==> src/rtl/comparator_pkg.sv <==
// Shared types and helpers for the serial magnitude comparator.
// Holds the FSM state enum, one-hot result codes and digit-count helpers.
// No logic; imported by the comparator top and its digit compare stage.
package comparator_pkg;

    typedef enum logic [1:0] {
        IDLE = 2'd0,
        RUN  = 2'd1,
        DONE = 2'd2
    } cmp_state_t;

    // One-hot result codes, bit order {L, E, G}.
    localparam logic [2:0] RES_L    = 3'b100;
    localparam logic [2:0] RES_E    = 3'b010;
    localparam logic [2:0] RES_G    = 3'b001;
    localparam logic [2:0] RES_NONE = 3'b000;

    // Number of DIGIT-wide digits in a WIDTH-bit operand.
    function automatic int cmp_ndig(input int width, input int digit);
        return width / digit;
    endfunction

    // Counter width: holds NDIG-1 with one spare bit.
    function automatic int cmp_cnt_w(input int width, input int digit);
        return $clog2(width / digit) + 1;
    endfunction

endpackage

==> src/rtl/comparator_digit_cmp.sv <==
// Purpose: combinational unsigned compare of one DIGIT-bit digit pair.
// Latency: 0 cycles (pure combinational). Backpressure: none.
// Ports: a_dig/b_dig digit inputs; lt/eq/gt mutually exclusive flags.
module comparator_digit_cmp #(
    parameter int DIGIT = 1
) (
    input  logic [DIGIT-1:0] a_dig,
    input  logic [DIGIT-1:0] b_dig,
    output logic             lt,
    output logic             eq,
    output logic             gt
);

    assign lt = (a_dig <  b_dig);
    assign eq = (a_dig == b_dig);
    assign gt = (a_dig >  b_dig);

endmodule

==> src/rtl/comparator_nbit_serial.sv <==
// Purpose: MSB-first serial magnitude compare of two WIDTH-bit operands, DIGIT bits/cycle.
// Latency: 1..NDIG cycles after accept; stops at the first differing digit.
// Backpressure: in_ready only in IDLE; registered one-hot L/E/G held until out_ready.
// Ports: start/in_ready + a/b/signed_mode request; out_valid/out_ready + L/E/G result.
module comparator_nbit_serial
    import comparator_pkg::*;
#(
    parameter int WIDTH     = 8,
    parameter int DIGIT     = 1,
    parameter int SIGNED_EN = 1
) (
    input  logic             clk,
    input  logic             rst_n,
    input  logic             start,
    output logic             in_ready,
    input  logic [WIDTH-1:0] a,
    input  logic [WIDTH-1:0] b,
    input  logic             signed_mode,
    output logic             out_valid,
    input  logic             out_ready,
    output logic             L,
    output logic             E,
    output logic             G
);

    localparam int NDIG  = cmp_ndig(WIDTH, DIGIT);
    localparam int CNT_W = cmp_cnt_w(WIDTH, DIGIT);

    if (WIDTH < 1 || DIGIT < 1 || DIGIT > WIDTH || (WIDTH % DIGIT) != 0) begin : g_bad_param
        $error("comparator_nbit_serial: DIGIT must divide WIDTH and not exceed it");
    end

    cmp_state_t       state_q, state_d;
    logic [WIDTH-1:0] a_sh_q, a_sh_d;
    logic [WIDTH-1:0] b_sh_q, b_sh_d;
    logic [CNT_W-1:0] cnt_q, cnt_d;
    logic [2:0]       res_q, res_d;

    logic             eff_signed;
    logic [WIDTH-1:0] a_cap, b_cap;
    logic             dig_lt, dig_eq, dig_gt;

    // Flipping the sign bit maps two's complement onto offset binary,
    // so the serial core only ever needs an unsigned compare.
    assign eff_signed = signed_mode & (SIGNED_EN != 0);

    always_comb begin
        a_cap            = a;
        b_cap            = b;
        a_cap[WIDTH-1]   = a[WIDTH-1] ^ eff_signed;
        b_cap[WIDTH-1]   = b[WIDTH-1] ^ eff_signed;
    end

    comparator_digit_cmp #(
        .DIGIT (DIGIT)
    ) u_digit_cmp (
        .a_dig (a_sh_q[WIDTH-1 -: DIGIT]),
        .b_dig (b_sh_q[WIDTH-1 -: DIGIT]),
        .lt    (dig_lt),
        .eq    (dig_eq),
        .gt    (dig_gt)
    );

    always_comb begin
        state_d = state_q;
        a_sh_d  = a_sh_q;
        b_sh_d  = b_sh_q;
        cnt_d   = cnt_q;
        res_d   = res_q;
        unique case (state_q)
            IDLE: begin
                if (start) begin
                    a_sh_d  = a_cap;
                    b_sh_d  = b_cap;
                    cnt_d   = CNT_W'(NDIG - 1);
                    state_d = RUN;
                end
            end
            RUN: begin
                if (dig_lt) begin
                    res_d   = RES_L;
                    state_d = DONE;
                end else if (dig_gt) begin
                    res_d   = RES_G;
                    state_d = DONE;
                end else if (dig_eq && cnt_q == '0) begin
                    res_d   = RES_E;
                    state_d = DONE;
                end else begin
                    a_sh_d = a_sh_q << DIGIT;
                    b_sh_d = b_sh_q << DIGIT;
                    cnt_d  = cnt_q - CNT_W'(1);
                end
            end
            DONE: begin
                if (out_ready) begin
                    res_d   = RES_NONE;
                    state_d = IDLE;
                end
            end
            default: begin
                res_d   = RES_NONE;
                state_d = IDLE;
            end
        endcase
    end

    always_ff @(posedge clk or negedge rst_n) begin
        if (!rst_n) begin
            state_q <= IDLE;
            a_sh_q  <= '0;
            b_sh_q  <= '0;
            cnt_q   <= '0;
            res_q   <= RES_NONE;
        end else begin
            state_q <= state_d;
            a_sh_q  <= a_sh_d;
            b_sh_q  <= b_sh_d;
            cnt_q   <= cnt_d;
            res_q   <= res_d;
        end
    end

    assign in_ready  = (state_q == IDLE);
    assign out_valid = (state_q == DONE);
    assign L         = res_q[2];
    assign E         = res_q[1];
    assign G         = res_q[0];

endmodule
==> config.mk <==
export PLATFORM = asap7
export DESIGN_NAME = comparator_nbit_serial
export DESIGN_NICKNAME = d
export VERILOG_FILES = /design/src/rtl/comparator_pkg.sv /design/src/rtl/comparator_digit_cmp.sv /design/src/rtl/comparator_nbit_serial.sv
export SDC_FILE = /design/constraint.sdc
export NUM_CORES = 1
export LEC_CHECK = 0
export ABC_AREA = 1
export CAP_MARGIN = 0
export CORE_MARGIN = 1
export CORE_UTILIZATION = 44
export CORNER = WC
export CTS_BUF_LIST = BUFx4_ASAP7_75t_R BUFx8_ASAP7_75t_R BUFx16f_ASAP7_75t_R
export DETAILED_ROUTE_END_ITERATION = 10
export DONT_BUFFER_PORTS = 1
export PLACE_DENSITY = 0.61
export RECOVER_POWER = 100
export SYNTH_ARGS = -nofsm -noshare
export SYNTH_HDL_FRONTEND = slang
export SYNTH_SLANG_ARGS = --single-unit
==> constraint.sdc <==
# times in ps, capacitances in fF
create_clock -name clk -period 420 [get_ports clk]
set_input_delay 21 -clock clk [delete_from_list [all_inputs] [get_ports clk]]
set_output_delay 21 -clock clk [all_outputs]
set_load 10 [all_outputs]
# After elaboration in Yosys (flattened, before gate mapping)
# Cells that the tools add are included.
totals:
  inputBits: 21
  wordCells: 53
  ff_bits: 25
op_classes:
  n_mux: 26
  order_cmp: 2
  n_addsub: 1
  bitwise_logic: 3
  reduce_logical: 7
  eq_ne: 9
op_table:
  columns: ["op", "n"]
  rows:
  - ["8-bit two-way mux", 8]
  - ["8-bit one-hot mux with 2 select lines", 2]
  - ["4-bit two-way mux", 4]
  - ["3-bit two-way mux", 4]
  - ["2-bit two-way mux", 5]
  - ["3-bit one-hot mux with 3 select lines", 1]
  - ["2-bit != test (second input constant)", 4]
  - ["4-bit one-hot mux with 2 select lines", 1]
  - ["2-bit one-hot mux with 3 select lines", 1]
  - ["3-bit AND reduction", 2]
  - ["5-bit AND reduction", 1]
  - ["4-bit logical NOT", 1]
  - ["4-bit != test (second input constant)", 1]
  - ["4-bit by 1-bit subtractor with 4-bit output (second input constant)", 1]
  - ["2-bit by 1-bit == test with 1-bit output (second input constant)", 1]
  - ["2-bit == test (second input constant)", 1]
  - ["2-bit logical NOT", 1]
  - ["2-bit by 1-bit != test with 1-bit output (second input constant)", 1]
  - ["2-bit nonzero test", 1]
  - ["1-bit XOR", 2]
  - ["1-bit == test", 1]
  - ["1-bit greater-than comparator", 1]
  - ["1-bit logical AND", 1]
  - ["1-bit < comparator", 1]
  - ["1-bit NOT", 1]

# Longest topological paths before layout
# Gate-level depths: netlist (run 1).
depth:
  ltp_word: 6
  mapped_depth: 9

# Cells and area by module
# Synthesis (run 1) repeated with hierarchy kept, for this count alone.
unflattened:
  hier_cells: 177
  area_unflattened_um2: 24.305
by_module_without_submodules:
  columns: ["mod", "instances", "cells_per_inst", "area_per_inst_um2"]
  rows:
  - ["comparator_nbit_serial", 1, 173, 23.838]
  - ["comparator_digit_cmp", 1, 4, 0.467]

# Worst setup path before layout (run 1)
# Ideal clock, no wire load.
synth_path:
  path_type: "reg-to-reg"
  from: "register cnt_q[0]"
  to: "register a_sh_q[0]"
  n_path_buf: 2
  setup_slack_ps: 51.0
  t_arrival_ps: 330.3
  stages_incl_launch_ff: 8
  cell_sequence: "DFFASRHQNx1 > NAND2x1 > NOR2x1 > OAI21x1 > BUFx12f > BUFx12f > NAND2x2 > OAI21x1"
synth_between:
  elab_chain_len: 4
synth_rtl:
  columns: ["element", "line", "source"]
  rows:
  - ["start: declaration", "comparator_nbit_serial.sv:36", "logic [CNT_W-1:0] cnt_q, cnt_d;"]
  - ["start signal: assignment", "comparator_nbit_serial.sv:119", "cnt_q <= cnt_d;"]
  - ["4-bit logical NOT", "comparator_nbit_serial.sv:86", "end else if (dig_eq && cnt_q == '0) begin"]
  - ["1-bit logical AND", "comparator_nbit_serial.sv:86", null]
  - ["2-bit != test (no line)", null, null]
  - ["5-bit AND reduction (no line)", null, null]
  - ["end signal: assignment", "comparator_nbit_serial.sv:117", "a_sh_q <= a_sh_d;"]
  - ["end: declaration", "comparator_nbit_serial.sv:34", "logic [WIDTH-1:0] a_sh_q, a_sh_d;"]
# No other way between the ends.
# A chain may end at the register's enable or synchronous reset.

# Worst setup path in the final report (run 1)
layout_path:
  from: "register state_q[1]"
  to: "register b_sh_q[2]"
layout_between:
  elab_chain_len: 3
  word_cells_on_any_way: 9
layout_rtl:
  columns: ["element", "line", "source"]
  rows:
  - ["start: declaration", "comparator_nbit_serial.sv:33", "cmp_state_t state_q, state_d;"]
  - ["start signal: assignment", "comparator_nbit_serial.sv:116", "state_q <= state_d;"]
  - ["2-bit by 1-bit == test with 1-bit output or 2-bit logical NOT (tied branches)", "comparator_nbit_serial.sv:70", "unique case (state_q)"]
  - ["2-bit != test (no line) or 2-bit nonzero test (tied branches)", null, null]
  - ["5-bit AND reduction (no line)", null, null]
  - ["end signal: assignment", "comparator_nbit_serial.sv:118", "b_sh_q <= b_sh_d;"]
  - ["end: declaration", "comparator_nbit_serial.sv:35", "logic [WIDTH-1:0] b_sh_q, b_sh_d;"]
# Several ways; a longest one is shown, not always the timed one.

==> qor.yml, run 1 <==
outcome:
  run_status: "completed"
sta:
  clock_skew_ps: 5.307
  rsz0062_at_grt: "false"
  post-route-period-util_pct: 96.27
  worst_slew_pin_slew_ps: 168.7
  slew_violations: 0
  tns_ps: 0
  hold_viol: 0
  slew_headroom_pct: 47.28
  worst_slack_ps: 15.68
  setup_viol: 0
  fmax_mhz: 2473
  finalWorstPathRequiredPeriod_ps: 404.3
detailed_routing:
  ant_nets: 0
  drc: 0
  drtPass1Iterations: 2
  wl_um: 339
  vias_per_cell: 5.311
  vias: 1418
  detail_route.wl_per_cell_um: 1.270
  drtIter0Drc: 16
critical_path:
  critPathLaunchType: "flip-flop"
  path_class: "flip-flop to flip-flop"
  cp-end-kind: "flip-flop"
  crit_required_ps: 494
  crit_path_max_fanout: 15
  rrSetupSlack_ps: 16
  crit_arrival_ps: 479
layout:
  final_cells: 267
  n_fill_cell: 261
  num_antenna_cells: 0
  nets: 237
  drive_gt1_share_pct: 27.44
  area_growth_pct: 20.94
yosys:
  ys_types: 23
  yosys-top-cells-area: "DFFASRHQNx1, OAI21x1, NAND2x1"
  ys_seq_area_share_pct: 42.54
  avgSynthCellArea_um2: 0.1447
  synth_flop_cell: "DFFASRHQNx1"
  netlist.area_leader.share_pct: 42.54
  syn_area_um2: 22.28
  synth-seq-cells: 25
  synth_cells: 154
  synth_largest_area_cell: "DFFASRHQNx1"
  ys_warn_count: 1
  async_reset_ff_share_pct: 100.0
power:
  vdd_drop_max_v: 0.003403
  p_leak_nw: 234.0
  pwr_density_cell_nw_per_um2: 12930
  p_total_mw: 0.3483
die:
  initial_core_util_pct: 44.86
  die_w_um: 9.115
  placement_rows: 26
  ios: 26
  die_area_um2: 83.08
  die_h_um: 9.115
  core_area_um2: 49.66
place:
  place_ws_ps: 38.06
  gp_congestion: 0.5201
  dpl.hpwl_um: 259.4
  placedCellCount: 230
  io_buffers: 0
clock_tree:
  clock_path_buffers: 2
  cts_setup_buffers: 0
  numCtsBuffers: 3
  clk_pin_slew_worst_paths_ps: 43
  htreeDepth: 1
  cts.sinks: 25
  worstSkewPairLatency_ps: 78
  cts_tree: "done"
  cts_root_buf: "BUFx4"
global_route:
  grt_max_degree: 34
  grt.total_usage_pct: 5.724
  grt_overflow: 0
  grt_pass1_wl_um: 603
  grt_pass1_vias: 1498
worst_hold_path:
  hp-class: "input port to flip-flop"
flow_run:
  maxCapViolCount: 0
[cell type report]
class / count / area, um2 / area share, %
Tie cell: 25 / 1.094 / 4.058
Clock buffer: 3 / 0.3062 / 1.136
Multi-Input combinational cell: 103 / 10.41 / 38.64
Sequential cell: 25 / 9.477 / 35.17
Clock inverter: 1 / 0.08748 / 0.3247
Timing Repair Buffer: 41 / 3.208 / 11.90
Inverter: 17 / 0.8456 / 3.139
Tap cell: 52 / 1.516 / 5.628
[layout by cell type (no fill, tap or decap)]
master       count
AND2x2           4
AND3x1           2
AO21x1          15
AOI211x1         1
AOI21x1          4
BUFx2           38
BUFx4            3
BUFx6f           3
DFFASRHQNx1     25
INVx1           14
INVx3            2
INVx4            2
NAND2x1         24
NAND2x2          3
NOR2x1          19
OAI21x1         25
OR3x1            2
TIEHIx1         25
XNOR2x2          1
XOR2x2           3
[critical path, stage by stage, from the launching register on]
cell         delay [ps]
DFFASRHQNx1         139
NAND2x2              76
BUFx6f               56
NOR2x1               20
AO21x1               35
BUFx2                29
NAND2x1              18
OAI21x1              21
[sequential cells by signal, indices dropped and copies added (netlist names)]
register,count
a_sh_q,8
b_sh_q,8
cnt_q,4
res_q,3
state_q,2
[worst paths after layout]
| path | start | endpoint | depth (start not counted) |
|---|---|---|---|
| worst min-delay path | signed_mode | b_sh_q[7] | 4 |
| worst max-delay path | state_q[1] | b_sh_q[2] | 7 |
| worst min register to register | res_q[0] | res_q[0] | 1 |
| max in group asynchronous | rst_n | cnt_q[1] | 3 |
| min in group asynchronous | rst_n | res_q[0] | 3 |
| worst max register to register | state_q[1] | b_sh_q[2] | 7 |
[logic make-up (layout without fill, tap and decap cells)]
| kind of cell | Yosys count | after routing | synth area share [%] |
|---|---|---|---|
| buffers and inverters | 25 | 62 | 10.27 |
| DFF | 25 | 25 | 42.54 |
| xor gates and xnor gates | 4 | 4 | 2.880 |
| AOI/OAI and AO/OA | 45 | 45 | 21.86 |
| other | 1 | 25 | 0.1963 |
| and+or+nand+nor | 54 | 54 | 22.25 |
[power breakdown]
group	total [mW]	internal, mW	switching [mW]
clock	0.0286	0.0111	0.0175
combinational	0.206	0.0811	0.124
sequential	0.114	0.0899	0.0240
[synth_stat cells, types with 3 or more instances]
library cell and count:
NAND2x1 24, AOI21x1 4, AO21x1 15, BUFx12f 4
DFFASRHQNx1 25, OAI21x1 25, INVx1 13, NOR2x1 18
XOR2x2 3, AND2x2 4, NAND2x2 3
[per-layer routing]
layer | GRT usage, % | wire [um]
M7 | 0 | 0
M6 | 0 | 0
M5 | 1.611 | 10
M4 | 1.850 | 23
M3 | 12.90 | 185
M2 | 11.23 | 120
[timing repair]
item,CTS,global route
hold endpoints to repair,41,0
hold buffers,33,0
resized for setup,0,0
[through the flow]
stage	hold slack (ps)	util (%)	area, um2
floorplan	-7.248	-	23.33
global placement	-6.332	48.77	24.22
detailed placement	-6.378	48.77	24.22
CTS	1.539	54.40	27.02
global route	2.088	54.26	26.94
finish	3.300	54.26	26.94
Note: power is estimated with default switching activity, not from simulation.
==> inputs of run 2 (changes only) <==
Settings changed: ABC_AREA 1 to not set.
==> run 2 against run 1 <==
Effect of this change: area after synthesis down 7.7%; global-route usage up 0.70 points; first-iteration DRC count rose to 6.2 times the previous value; clock skew down 1.5 ps; combinational power down 18%; clock power up 4%; sequential share of layout area up 2.0 points; worst hold slack worse by 2.3 ps; setup slack better by 8.8 ps; critical path depth down 2; synthesized cell count down 5.8%.
==> qor.yml, run 2 <==
yosys:
  async_reset_ff_share_pct: 100.0  # unchanged
  ys_types: 27  # +17%
  synth-seq-cells: 25  # unchanged
  synth_cells: 145  # -5.8%
  synthTopCellsByCount: "INVx1, DFFASRHQNx1, AND3x1, AO221x1, OA21x2"
  synth_flop_cell: "DFFASRHQNx1"
  avgSynthCellArea_um2: 0.1418  # -2.0%
  netlist.area_leader.share_pct: 46.10  # +3.6 points
  yosys-top-cells-area: "DFFASRHQNx1, AO221x1, AND3x1"
  synth_largest_area_cell: "DFFASRHQNx1"
  ys_seq_area_share_pct: 46.10  # +3.6 points
  syn_area_um2: 20.56  # -7.7%
  yosysMostFrequentCell: "INVx1"
  ys_warn_count: 1  # unchanged
layout:
  final_util_pct: 55.46  # +1.2 points
  drive_gt1_share_pct: 36.10  # +8.7 points
  nets: 227  # -4.2%
  final_cells: 255  # -4.5%
  reg.largest.list: "a_sh_q: 8 flops, b_sh_q: 8 flops, cnt_q: 4 flops"
  final_common_cell: "BUFx2"
  area_growth_pct: 23.90
  num_antenna_cells: 0  # unchanged
  layout_common_cells: "BUFx2, INVx1, DFFASRHQNx1, TIEHIx1, AND3x1"
worst_hold_path:
  hold_depth: 3  # -1
  hp-class: "input port to flip-flop"
sta:
  fmax_mhz: 2528  # +2.2%
  tns_ps: 0  # unchanged
  worst_slack_ps: 24.48  # +8.797 ps
  slew_headroom_pct: 46.58  # -0.69 points
  setup_viol: 0  # unchanged
  slew_violations: 0  # unchanged
  worst_slew_pin_slew_ps: 170.9  # +2.216 ps
  rsz0062_at_grt: "false"
  finalWorstPathRequiredPeriod_ps: 395.5  # -8.797 ps
  post-route-period-util_pct: 94.17  # -2.1 points
  hold_viol: 0  # unchanged
  clock_skew_ps: 3.856  # -1.452 ps
clock_tree:
  ctsResizeCount: 0  # unchanged
  htreeDepth: 1  # unchanged
  cts_tree: "done"
  cts_root_buf: "BUFx4"
  cts.sinks: 25  # unchanged
  cts_hold_buf: 28  # -15%
  worstSkewPairLatency_ps: 76  # -2 ps
  clk_pin_slew_worst_paths_ps: 39  # -3 ps
  clock_path_buffers: 2  # unchanged
  numCtsBuffers: 3  # unchanged
  cts_setup_buffers: 0  # unchanged
global_route:
  grt_max_degree: 26  # -24%
  grt.total_usage_pct: 6.429  # +0.70 points
  grt_pass1_wl_um: 653  # +8.3%
  grt_overflow: 0  # unchanged
  grt_pass1_vias: 1502  # +0.27%
power:
  power_frac_seq_pct: 33.1  # +0.4 points
  intPower_mw: 0.1783  # -2.1%
  power.switching_mw: 0.1189  # -28%
  vdd_drop_max_v: 0.002954  # -13%
  p_leak_nw: 228.0  # -2.5%
  combPwrFrac_pct: 56.9  # -2.2 points
  p_total_mw: 0.2975  # -15%
  swShare_pct: 39.99  # -7.6 points
  clkPwrFrac_pct: 10.0  # +1.8 points
  pwr_density_cell_nw_per_um2: 11680  # -9.7%
detailed_routing:
  vias: 1536  # +8.3%
  detail_route.wl_per_cell_um: 1.549  # +22%
  vias_per_cell: 6.024  # +13%
  drtPass1Iterations: 6  # +4
  wl_um: 395  # +17%
  drtIter0Drc: 99  # +83
  ant_nets: 0  # unchanged
  drc: 0  # unchanged
critical_path:
  crit_path_max_fanout: 16  # +1
  worstReg2RegEnd: "b_sh_q[7]"
  crit_arrival_ps: 445  # -34 ps
  cp-endpoint: "b_sh_q[7]"
  r2r_cells: 5  # -2
  r2r_start: "a_sh_q[7]"
  crit_required_ps: 469  # -25 ps
  critPathLaunchType: "flip-flop"
  cp-end-kind: "flip-flop"
  rrSetupSlack_ps: 24  # +9 ps
  setup.worst_path.start: "a_sh_q[7]"
  path_class: "flip-flop to flip-flop"
place:
  place_ws_ps: 30.56  # -7.499 ps
  placedCellCount: 220  # -4.3%
  dpl.hpwl_um: 276.9  # +6.7%
  gp_congestion: 0.5090  # -2.1%
  io_buffers: 0  # unchanged
die:
  initial_core_util_pct: 44.76  # -0.10 points
  ios: 26  # unchanged
  die_area_um2: 78.06  # -6.0%
  die_h_um: 8.835  # -3.1%
  core_area_um2: 45.93  # -7.5%
  die_w_um: 8.835  # -3.1%
  placement_rows: 25  # -3.8%
flow_run:
  maxCapViolCount: 0  # unchanged
outcome:
  run_status: "completed"
[run 2: cell types whose count changed after synthesis, moves of 3 or more]
cell and delta:
OA21x2 +11, NAND2x1 -22, NOR2x1 -18, AO21x1 -10, OR3x1 +3, BUFx12f -4, INVx1 +15, AO221x1 +12
BUFx2 +5, AND3x1 +15, OAI21x1 -21, BUFx6f +3
[run 2: final cells by class]
cell class	instances	area [um2]
tap	50	1.458
inverter	29	1.268
timing repair buffer	45	3.281
sequential	25	9.477
fill	258	20.46
clock buffer	4	0.4082
tie	25	1.094
multi-input combinational	77	8.486
[run 2: cells by family (layout without fill, tap and decap cells)]
kind of cell / after synthesis / in the layout / share of synthesized area (%)
compound gates: 40 / 40 / 23.12
flops: 25 / 25 / 46.10
buf+inv: 42 / 78 / 12.41
xor+xnor: 4 / 4 / 3.121
other cells: 1 / 25 / 0.2128
simple gates: 33 / 33 / 15.04
[run 2: worst min-delay path by stage]
stage / start / to / slack, ps
finish: b[6] / b_sh_q[6] / 1
global route: b[4] / b_sh_q[4] / 0.6
CTS: a[5] / a_sh_q[5] / 0.05
detailed placement: rst_n / a_sh_q[5] / -7
global placement: rst_n / a_sh_q[5] / -6
floorplan: rst_n / a_sh_q[0] / -7
[run 2: power groups by stage]
stage          sequential (mW)  clock, mW  combinational (mW)
6_report                0.0985     0.0298               0.169
5_1_grt                 0.0996     0.0314               0.177
4_1_cts                 0.0989     0.0303               0.169
3_5_place_dp             0.100          0               0.163
3_3_place_gp            0.0998          0               0.161
2_1_floorplan            0.101          0               0.155
[run 2: metrics by stage]
step	hold slack, ps	cell area [um2]
3_5_place_dp	-6.637	22.83
3_3_place_gp	-6.350	22.83
4_1_cts	0.04715	25.28
6_report	1.039	25.47
5_1_grt	0.6388	25.47
2_1_floorplan	-7.248	21.61
[run 2: metal layers]
| layer | track usage, % | vias up | routed length, um |
|---|---|---|---|
| M2 | 13.75 | 835 | 145 |
| M7 | 0 | - | 0 |
| M3 | 13.46 | 101 | 198 |
| M4 | 1.917 | 16 | 36 |
| M1 | - | 584 | - |
| M5 | 2.009 | 0 | 14 |
| M6 | 0 | 0 | 0 |
[run 2: worst max-delay path: stages (launching register included)]
cell,delay [ps]
DFFASRHQNx1,102
XOR2x2,51
OR4x1,73
BUFx2,64
AO221x1,62
OAI21x1,15
